[src/rtl/cp0_pkg.sv]
// Shared CP0 constants: register numbers, exception codes and the processor ID.
// Imported by the CP0 block and by anything that decodes mfc0/mtc0 or raises exceptions.
package cp0_pkg;

  localparam logic [4:0] REG_SR    = 5'd12;
  localparam logic [4:0] REG_CAUSE = 5'd13;
  localparam logic [4:0] REG_EPC   = 5'd14;
  localparam logic [4:0] REG_PRID  = 5'd15;

  localparam logic [4:0] EXC_INT  = 5'd0;
  localparam logic [4:0] EXC_ADEL = 5'd4;
  localparam logic [4:0] EXC_ADES = 5'd5;
  localparam logic [4:0] EXC_RI   = 5'd10;
  localparam logic [4:0] EXC_OV   = 5'd12;

  localparam logic [31:0] PRID_VALUE = 32'h0000_3000;

endpackage

[src/rtl/cp0.sv]
// Coprocessor 0: SR/Cause/EPC/PRId, interrupt and exception arbitration, mfc0/mtc0 access.
// Only the architecturally meaningful fields are stored; every other bit reads as zero.
module cp0
  import cp0_pkg::*;
(
  input  logic        clk,
  input  logic        reset,
  input  logic [4:0]  A1,
  input  logic [4:0]  A2,
  input  logic [31:0] DIn,
  input  logic        WE,
  input  logic [31:0] PC_M,
  input  logic        DelaySlot_M,
  input  logic [4:0]  Exccode_M,
  input  logic [5:0]  HWInt,
  input  logic        EXLClr,
  output logic        IntReq,
  output logic [31:0] EPC_out,
  output logic [31:0] DOut
);

  logic [5:0]  im;
  logic        exl;
  logic        ie;
  logic        bd;
  logic [5:0]  ip;
  logic [4:0]  exc_code;
  logic [31:0] epc;

  logic        int_pend;
  logic        exc_pend;
  logic [31:0] sr_word;
  logic [31:0] cause_word;

  // EXL masks both sources, so a handler cannot be re-entered before eret.
  assign int_pend = (|(HWInt & im)) & ie & ~exl;
  assign exc_pend = (Exccode_M != 5'd0) & ~exl;
  assign IntReq   = int_pend | exc_pend;

  assign sr_word    = {16'b0, im, 8'b0, exl, ie};
  assign cause_word = {bd, 15'b0, ip, 3'b0, exc_code, 2'b0};
  assign EPC_out    = epc;

  always_comb begin
    DOut = 32'd0;
    case (A1)
      REG_SR:    DOut = sr_word;
      REG_CAUSE: DOut = cause_word;
      REG_EPC:   DOut = epc;
      REG_PRID:  DOut = PRID_VALUE;
      default:   DOut = 32'd0;
    endcase
  end

  // A taken request owns the cycle; any mtc0 or eret in the same cycle is dropped.
  always_ff @(posedge clk) begin
    if (reset) begin
      im       <= 6'd0;
      exl      <= 1'b0;
      ie       <= 1'b0;
      bd       <= 1'b0;
      ip       <= 6'd0;
      exc_code <= 5'd0;
      epc      <= 32'd0;
    end else begin
      ip <= HWInt;
      if (IntReq) begin
        exl      <= 1'b1;
        bd       <= DelaySlot_M;
        exc_code <= int_pend ? EXC_INT : Exccode_M;
        epc      <= DelaySlot_M ? (PC_M - 32'd4) : PC_M;
      end else begin
        if (WE && (A2 == REG_SR)) begin
          im  <= DIn[15:10];
          ie  <= DIn[0];
          exl <= EXLClr ? 1'b0 : DIn[1];
        end else if (EXLClr) begin
          exl <= 1'b0;
        end
        if (WE && (A2 == REG_EPC)) begin
          epc <= DIn;
        end
      end
    end
  end

endmodule

[config.mk]
export PLATFORM = ihp-sg13g2
export DESIGN_NAME = cp0
export DESIGN_NICKNAME = d
export VERILOG_FILES = /design/src/rtl/cp0_pkg.sv /design/src/rtl/cp0.sv
export SDC_FILE = /design/constraint.sdc
export NUM_CORES = 1
export LEC_CHECK = 0
export ABC_AREA = 1
export BUFFER_PORTS_ARGS = -buffer_cell sg13g2_buf_2
export CORE_MARGIN = 30
export CORE_UTILIZATION = 50
export DETAILED_ROUTE_END_ITERATION = 10
export PLACE_DENSITY = 0.82
export SLEW_MARGIN = 10
export SYNTH_ARGS = -nofsm -noshare
export SYNTH_HDL_FRONTEND = slang
export SYNTH_SLANG_ARGS = --single-unit
[constraint.sdc]
create_clock -name clk -period 1.4 [get_ports clk]
set_input_delay 0 -clock clk [delete_from_list [all_inputs] [get_ports clk]]
set_output_delay 0 -clock clk [all_outputs]
set_load 0.01 [all_outputs]
==> flow_summary.json, run 1 <==
{
  "grt_pass1_vias": 4017,
  "first_pass_iters": 5,
  "hpwl_um": 16600,
  "rsz0062_at_grt": "true",
  "num_tap_cells": 0,
  "p_per_area_nw_per_um2": 385,
  "worst_pin_slew_ns": 0.261,
  "diodes": 0,
  "cts.clk_slew.worst_paths_ns": 0.06,
  "synth_cell_types": 32,
  "reg2regPathDepth": 12,
  "fp.dieW_um": 171,
  "drc_errors": 0,
  "grt_max_degree": 9,
  "die_y_um": 171,
  "maxSlewHeadroom_pct": 89.6,
  "hold_slack_ns": 0.0125,
  "drv_fanout": 0,
  "pre_cts_ws_ns": -0.00929,
  "clock_path_buffers": 2,
  "io_pins": 155,
  "vdd_drop_max_uv": 7890,
  "syn_avg_cell_area_um2": 13.2,
  "clock.fmax_ghz": 0.747,
  "ant_nets": 0,
  "layout_commonest_cell": "buf_2",
  "clock_latency_ns": 0.23,
  "floorplan.die_area_um2": 29100,
  "wl_um": 20200,
  "layout-drive-gt1-share_pct": 27.5,
  "fin_ws_ns": 0.0606,
  "area_growth_syn_to_layout_pct": 43.9,
  "dp_cells": 694,
  "design.core.area_um2": 12000,
  "netlist_area_um2": 6120,
  "worstPathArrival_ns": 1.43,
  "worstSetupEndpointType": "flip-flop",
  "hold_viol": 0,
  "holdPathStages": 3,
  "synth_seq_area_share_pct": 41.6,
  "initial_utilization_pct": 50.8,
  "slew_viol_final": 0,
  "gp_congestion": 0.569,
  "setup_viol": 0,
  "numCtsBuffers": 9,
  "critPathKind": "reg2reg",
  "grt_use_total_pct": 8.94,
  "cp_max_fo": 8,
  "startpoint_type": "flip-flop",
  "critPathRequiredTime_ns": 1.49,
  "p_leak_uw": 0.263,
  "port_buffers": 154,
  "cts_htree_levels": 3,
  "synth-seq-cells": 52,
  "grt_pass1_wl_um": 28800,
  "row_count": 29,
  "period_share_pct": 95.7,
  "syn_inst": 465,
  "cap_violations": 0,
  "mostFrequentLayoutCells": "buf_2 (165), nand2_1 (72), o21ai_1 (57)",
  "hold_path_class": "in2reg",
  "vias": 4111,
  "final_cells": 743,
  "gr-total-overflow": 0,
  "cts-root-buf": "buf_4",
  "drt-vias-per-instance": 5.53,
  "fin_skew_ns": 0.00904,
  "finalCriticalPeriod_ns": 1.34,
  "yosys_warnings": 1,
  "cts_tree": "built",
  "antenna_found_initial": 0,
  "final_nets": 831,
  "avgRoutedWirePerCell_um": 27.2,
  "synth_flop_cell": "dfrbpq_1",
  "clock_sinks": 52,
  "drtIter0Drc": 326,
  "status": "finished, final reports clean"
}
-- state kept, by name, indices dropped and copies added (netlist names) --
register  flops
ie            1
EPC_out      32
im            6
exl           1
ip            6
bd            1
exc_code      5
-- cell type report --
class / instances / area, um2
Fill cell: 584 / 3240
Sequential cell: 52 / 2550
Tie cell: 52 / 377
Clock inverter: 4 / 21.8
Clock buffer: 9 / 131
Inverter: 48 / 285
Multi-Input combinational cell: 341 / 3090
Timing Repair Buffer: 237 / 2360
-- per-stage QoR --
step	TNS, ns	util [%]	cell area [um2]	total power, uW
after floorplan	0	-	6490	2480
after global placement	0	66.8	8040	2740
after detailed placement	-0.0162	66.8	8040	2760
after CTS	-0.00727	72.3	8710	3380
after global routing	-0.0198	73.1	8810	3500
final	0	73.1	8810	3390
-- power breakdown --
part | switching (uW) | internal [uW]
Clock | 345 | 247
Combinational | 312 | 308
Sequential | 52.0 | 2130
Total | 709 | 2680
-- worst max-delay path: stages, from the launching register on --
cell,delay [ns]
dfrbpq_1,0.20
nand2_1,0.04
nand2_1,0.06
a221oi_1,0.10
nand2b_1,0.12
nand3_1,0.07
nand2_2,0.07
buf_2,0.10
inv_4,0.06
buf_4,0.12
buf_2,0.09
nor2_1,0.04
a221oi_1,0.12
-- Yosys cell counts, types with 2 or more instances --
cell      instances  area (um2)
nand2_1          74         537
o21ai_1          57         517
dfrbpq_1         52        2550
a21oi_1          50         454
inv_1            43         234
nor2_1           39         283
nor2b_1          34         308
nand3_1          24         218
buf_1            17         123
nand2b_1         12         109
nor3_1            9        81.6
a221oi_1          7         102
a21o_1            6        76.2
a22oi_1           5        54.2
nand2_2           4        43.5
buf_8             3        70.8
inv_4             3        32.7
nand3b_1          3        38.1
nor3_2            3        49.0
xnor2_1           3        43.5
a21oi_2           2        29.0
buf_4             2        29.0
inv_2             2        14.5
nand2b_2          2        29.0
nand4_1           2        21.8
-- metal layers --
| metal | GRT usage [%] | vias to the layer above | wire (um) |
|---|---|---|---|
| Metal2 | 22.9 | 1826 | 10300 |
| Metal1 | - | 2084 | - |
| Metal3 | 13.5 | 199 | 8440 |
| Metal5 | 0 | - | 2 |
| Metal4 | 0.511 | 2 | 1390 |
-- worst paths after layout --
check | start | endpoint | slack, ns
worst min register to register | im[0]$_SDFFE_PP0P_ | im[0]$_SDFFE_PP0P_ | 0.32
worst max register to register | im[4]$_SDFFE_PP0P_ | EPC_out[15]$_SDFFE_PP0P_ | 0.06
worst min-delay path | DIn[17] | EPC_out[17]$_SDFFE_PP0P_ | 0.01
worst max-delay path | im[4]$_SDFFE_PP0P_ | EPC_out[15]$_SDFFE_PP0P_ | 0.06
-- cell families (layout without fill, tap and decap cells) --
family | after synthesis | in the layout | share of synthesized area [%]
XOR/XNOR | 4 | 4 | 0.949
AND/OR/NAND/NOR | 210 | 210 | 28.8
AO/OA/AOI/OAI | 127 | 127 | 20.1
other | 1 | 52 | 0.119
buffers and inverters | 71 | 298 | 8.39
flip-flops | 52 | 52 | 41.6
-- timing repair --
action                                 CTS  global route
resized for setup                        3            18
hold buffers                            30             0
pin swaps                                0             5
setup buffers                            1             6
setup endpoints to repair               14            36
endpoints found under the hold margin   32             0
Note: power is estimated with default switching activity, not from simulation.
==> run 2, diff against run 1 <==
Settings changed: CORE_UTILIZATION 50 to 49, PLACE_DENSITY 0.82 to 0.8.
==> run 2 against run 1 <==
Clock-buffer cell count stayed put. Clock skew up 0.0025 ns. Fmax is 3.0% lower. Final cell count rose by 0.81%. Worst setup slack lost 0.042 ns. Critical path depth decreased by 2. Hold slack improved by 0.0040 ns. Sequential share of layout area fell by 0.56 points. Sequential power hardly changed. First-iteration DRC count fell by 19%. Non-clock buffer count increased by 6.
==> flow_summary.json, run 2 (synthesis gave the netlist of run 1 again) <==
{
  "status": "finished, final reports clean",
  "rsz0062_at_grt": "true",
  "cp_max_fo": 6,
  "drt-vias-per-instance": 5.48,
  "grt_use_total_pct": 8.95,
  "top_usage_layer": "Metal2",
  "reg2regPathDepth": 11,
  "worstPathArrival_ns": 1.50,
  "layout_commonest_cell": "buf_2",
  "clock_latency_ns": 0.24,
  "drtIter0Drc": 265,
  "reg2reg_slack_ns": 0.07,
  "grt_pass1_vias": 4134,
  "grt_max_degree": 9,
  "worstSetupEndpointType": "flip-flop",
  "drv_fanout": 0,
  "clock_sinks": 52,
  "setup_viol": 0,
  "p_total_uw": 3410,
  "startpoint_type": "primary input",
  "vias": 4105,
  "multiInputGateArea_um2": 3100,
  "io_pins": 155,
  "die_y_um": 172,
  "gr-total-overflow": 0,
  "maxSlewHeadroom_pct": 90.5,
  "cap_violations": 0,
  "diodes": 0,
  "r2r_start": "im[3]$_SDFFE_PP0P_",
  "gp_congestion": 0.578,
  "p_per_area_nw_per_um2": 379,
  "first_pass_iters": 4,
  "clock.fmax_ghz": 0.724,
  "row_count": 29,
  "vdd_drop_max_uv": 4900,
  "clock_path_buffers": 2,
  "hold_viol": 0,
  "num_tap_cells": 0,
  "largest_reg_flops": 32,
  "layout-drive-gt1-share_pct": 27.8,
  "critPathRequiredTime_ns": 1.52,
  "period_share_pct": 98.7,
  "fillers": 581,
  "antenna_found_initial": 0,
  "fin_skew_ns": 0.0115,
  "finalCriticalPeriod_ns": 1.38,
  "wl_um": 20000,
  "critPathKind": "in2reg",
  "initial_utilization_pct": 50.1,
  "cts.clk_slew.worst_paths_ns": 0.05,
  "avgRoutedWirePerCell_um": 26.7,
  "ff_latch_area_um2": 2550,
  "floorplan.die_area_um2": 29500,
  "grt_pass1_wl_um": 29000,
  "cts_htree_levels": 3,
  "port_buffers": 154,
  "final_nets": 837,
  "endpoint": "EPC_out[28]$_SDFFE_PP0P_",
  "startpoint": "Exccode_M[2]",
  "p_leak_uw": 0.266,
  "numCtsBuffers": 9,
  "worst_pin_slew_ns": 0.239,
  "metal4_usage_pct": 0.369,
  "hold_path_class": "in2reg",
  "slew_viol_final": 0,
  "mostFrequentLayoutCells": "buf_2 (160), nand2_1 (68), o21ai_1 (57)",
  "grt_use_metal3_pct": 13.6,
  "area_growth_syn_to_layout_pct": 46.9,
  "fp.dieW_um": 172,
  "design.core.area_um2": 12200,
  "drc_errors": 0,
  "gr-usage-metal2_pct": 22.9,
  "dp_cells": 689,
  "ant_nets": 0,
  "hpwl_um": 16400,
  "final_cells": 749,
  "cts-root-buf": "buf_4",
  "cts_tree": "built",
  "r2r-end": "EPC_out[28]$_SDFFE_PP0P_"
}
-- run 2: stage by stage --
step / utilization, % / area (um2) / TNS (ns) / hold WS [ns] / setup WS [ns]
3_3_place_gp: 65.7 / 8020 / 0 / 0.164 / 0.0471
5_1_grt: 73.6 / 8990 / -0.294 / 0.00885 / -0.0460
4_1_cts: 71.5 / 8730 / 0 / 0.000873 / 0.00722
3_5_place_dp: 65.7 / 8020 / -0.0159 / 0.166 / -0.0159
2_1_floorplan: - / 6490 / 0 / 0.0901 / 0.178
6_report: 73.6 / 8990 / 0 / 0.0165 / 0.0189
-- run 2: cell type report --
cell class / count / share of cell area [%]
tie cells: 52 / 4.20
inverters: 48 / 3.17
repair buffers: 243 / 28.0
clock buffers: 9 / 1.45
multi-input cells: 341 / 34.5
clock inverters: 4 / 0.242
flip-flops and latches: 52 / 28.4
-- run 2: how the worst min path moves through the flow --
stage                     startpoint                       end  depth (start not counted)
after floorplan             HWInt[1]          ip[1]$_SDFF_PP0_                          1
after global routing        PC_M[14]  EPC_out[15]$_SDFFE_PP0P_                          3
final                         DIn[3]   EPC_out[3]$_SDFFE_PP0P_                          3
after detailed placement    HWInt[3]          ip[3]$_SDFF_PP0_                          2
after CTS                    DIn[20]  EPC_out[20]$_SDFFE_PP0P_                          3
after global placement      HWInt[3]          ip[3]$_SDFF_PP0_                          2
-- run 2: routing by layer --
| layer | up-vias | wire (um) |
|---|---|---|
| Metal4 | 2 | 916 |
| Metal5 | - | 15 |
| Metal2 | 1860 | 10700 |
| Metal3 | 148 | 8440 |
| Metal1 | 2095 | - |
-- run 2: timing repair --
item                                    CTS  global route
endpoints found under the setup margin    3            42
pin swaps                                 0             8
gates cloned                              0             0
setup buffers                             0            12
hold buffers                             34             2
resized for setup                         2            28
hold endpoints to repair                 33             2
-- run 2: worst max-delay path, cell delays in order --
cell	delay, ns
dlygate4sd3_1	0.36
buf_2	0.08
or4_1	0.21
o21ai_1	0.16
nand2_2	0.16
nor2_2	0.19
inv_4	0.09
buf_8	0.09
o21ai_1	0.11
a21oi_2	0.05
-- run 2: report_power, final --
part,switching [uW],internal (uW)
sequential,50.2,2130
clock,334,246
combinational,314,334
==> run 3, diff against run 2 <==
Settings changed: CORE_ASPECT_RATIO set to 2.
==> run 3 against run 2 <==
Combinational power decreased by 8.6%. Final cell count decreased by 4.7%. Core utilization decreased by 4.1 points. Cell area decreased by 5.6%. Register-to-register slack got worse by 0.02 ns. Global-route usage about the same. Highest routed layer is now Metal4.
==> flow_summary.json, run 3 (synthesis gave the netlist of run 1 again) <==
{
  "layout_commonest_cell": "buf_2",
  "gp_congestion": 0.588,
  "gr-usage-metal2_pct": 24.8,
  "cp_max_fo": 8,
  "hold_viol": 0,
  "clock.fmax_ghz": 0.722,
  "design.core.area_um2": 12200,
  "cts_setup_buffers": 0,
  "wl_metal3_um": 7730,
  "vdd_drop_max_uv": 3710,
  "cap_violations": 0,
  "period_share_pct": 98.9,
  "path_cells": "dlygate4sd3_1 > buf_2 > a221oi_1 > nand2b_1 > nand3_1 > nand2_2 > buf_4 > buf_8 > buf_8 > a21oi_1 > nand2b_2 > a21oi_2",
  "r2r_start": "im[3]$_SDFFE_PP0P_",
  "mostFrequentLayoutCells": "buf_2 (160), nand2_1 (73), o21ai_1 (57)",
  "setup_viol": 0,
  "first_pass_iters": 4,
  "cts.clk_slew.worst_paths_ns": 0.03,
  "cts_htree_levels": 3,
  "clock_latency_ns": 0.18,
  "maxSlewHeadroom_pct": 91.7,
  "wirelength_metal2_um": 11100,
  "wl_um": 20100,
  "port_buffers": 154,
  "ant_nets": 0,
  "worst_pin_slew_ns": 0.208,
  "clock_path_buffers": 2,
  "r2r-end": "EPC_out[23]$_SDFFE_PP0P_",
  "numCtsBuffers": 9,
  "grt_max_degree": 9,
  "drv_fanout": 0,
  "critPathRequiredTime_ns": 1.46,
  "fp.dieW_um": 139,
  "vias": 3969,
  "p_leak_uw": 0.280,
  "drt-vias-per-instance": 5.56,
  "final_nets": 802,
  "cts_tree": "built",
  "clock_sinks": 52,
  "hold_slack_ns": 0.0181,
  "cpMostUsedCell": "buf_8",
  "path_depth": 12,
  "metal4_usage_pct": 0.491,
  "fin_skew_ns": 0.00395,
  "finalCriticalPeriod_ns": 1.39,
  "top_usage_layer": "Metal2",
  "initial_utilization_pct": 50.2,
  "gr-total-overflow": 0,
  "num_tap_cells": 0,
  "drc_errors": 0,
  "die_y_um": 218,
  "startpoint": "HWInt[5]",
  "slew_viol_final": 0,
  "worstSetupEndpointType": "flip-flop",
  "hold_path_class": "in2reg",
  "endpoint": "EPC_out[23]$_SDFFE_PP0P_",
  "diodes": 0,
  "pre_cts_ws_ns": -0.0290,
  "grt_pass1_vias": 3784,
  "crit_slowest_cell": "dlygate4sd3_1",
  "reg2reg_slack_ns": 0.05,
  "startpoint_type": "primary input",
  "io_pins": 155,
  "grt_use_total_pct": 8.96,
  "critPathKind": "in2reg",
  "grt_pass1_wl_um": 29000,
  "critPathBufInv": 5,
  "rsz0062_at_grt": "true",
  "avgRoutedWirePerCell_um": 28.2,
  "grt_use_metal3_pct": 12.1,
  "final_util_pct": 69.5,
  "holdPathStages": 3,
  "worstPathArrival_ns": 1.44,
  "drtIter0Drc": 334,
  "hpwl_um": 17300,
  "cts-root-buf": "buf_8",
  "status": "finished, final reports clean",
  "layout-drive-gt1-share_pct": 27.3,
  "floorplan.die_area_um2": 30300,
  "row_count": 41,
  "largest_reg_flops": 32,
  "fin_setup_tns_ns": 0,
  "antenna_found_initial": 0,
  "p_per_area_nw_per_um2": 430,
  "cp_top_family": "buffers and inverters",
  "area_growth_syn_to_layout_pct": 38.6,
  "reg2regPathDepth": 12,
  "fin_ws_ns": 0.0150,
  "wl_metal4_um": 1290,
  "critPathMaxStageDelay_ns": 0.37
}
## run 3: cell types whose count changed in the layout (fill, tap and decap cells not counted), sizes merged
cell	before	now
buf	216	207
dlygate4sd3	36	10
## run 3: final cells by class
cell class	count	area [um2]
fill	643	3720
multi-input combinational	341	3060
sequential	52	2550
timing repair buffer	208	1980
tie	52	377
inverter	48	281
clock buffer	9	212
clock inverter	4	21.8
## run 3: layer usage
| layer | vias up | part of all wire [%] |
|---|---|---|
| Metal5 | - | 0 |
| Metal1 | 2028 | - |
| Metal3 | 168 | 38 |
| Metal4 | 0 | 6.4 |
| Metal2 | 1773 | 55 |
## run 3: worst min path at each step
stage                                     to     start  slack [ns]
final                     im[2]$_SDFFE_PP0P_   DIn[12]        0.02
after global routing      im[2]$_SDFFE_PP0P_   DIn[12]       0.001
after CTS                 im[2]$_SDFFE_PP0P_   DIn[12]       0.003
after detailed placement    ip[5]$_SDFF_PP0_  HWInt[5]        0.17
after global placement      ip[1]$_SDFF_PP0_  HWInt[1]        0.16
after floorplan             ip[1]$_SDFF_PP0_  HWInt[1]        0.09
## run 3: metrics by stage
| stage | cell area [um2] | power [uW] | cells |
|---|---|---|---|
| 3_5_place_dp | 8040 | 2770 | 691 |
| 3_3_place_gp | 8040 | 2750 | 691 |
| 6_report | 8480 | 3650 | 714 |
| 4_1_cts | 8440 | 3650 | 714 |
| 2_1_floorplan | 6490 | 2480 | 516 |
| 5_1_grt | 8480 | 3780 | 714 |
## run 3: timing repair
item | CTS | global route
hold endpoints to repair | 10 | 0
endpoints found under the setup margin | 6 | 20
hold buffers | 10 | 0
resized for setup | 2 | 9
cloned | 0 | 0
## run 3: worst register-to-register path: cells and delay by family (launching register included)
family / cells / stage delay [ns]
AND/OR/NAND/NOR: 6 / 0.50
buffers and inverters: 3 / 0.30
AO/OA/AOI/OAI: 3 / 0.23
flip-flops: 1 / 0.19
## run 3: where the power goes
group	total (uW)	internal, uW	switching (uW)
Combinational	592	279	313
Sequential	2190	2140	53.0
Clock	862	482	380
Total	3650	2900	746
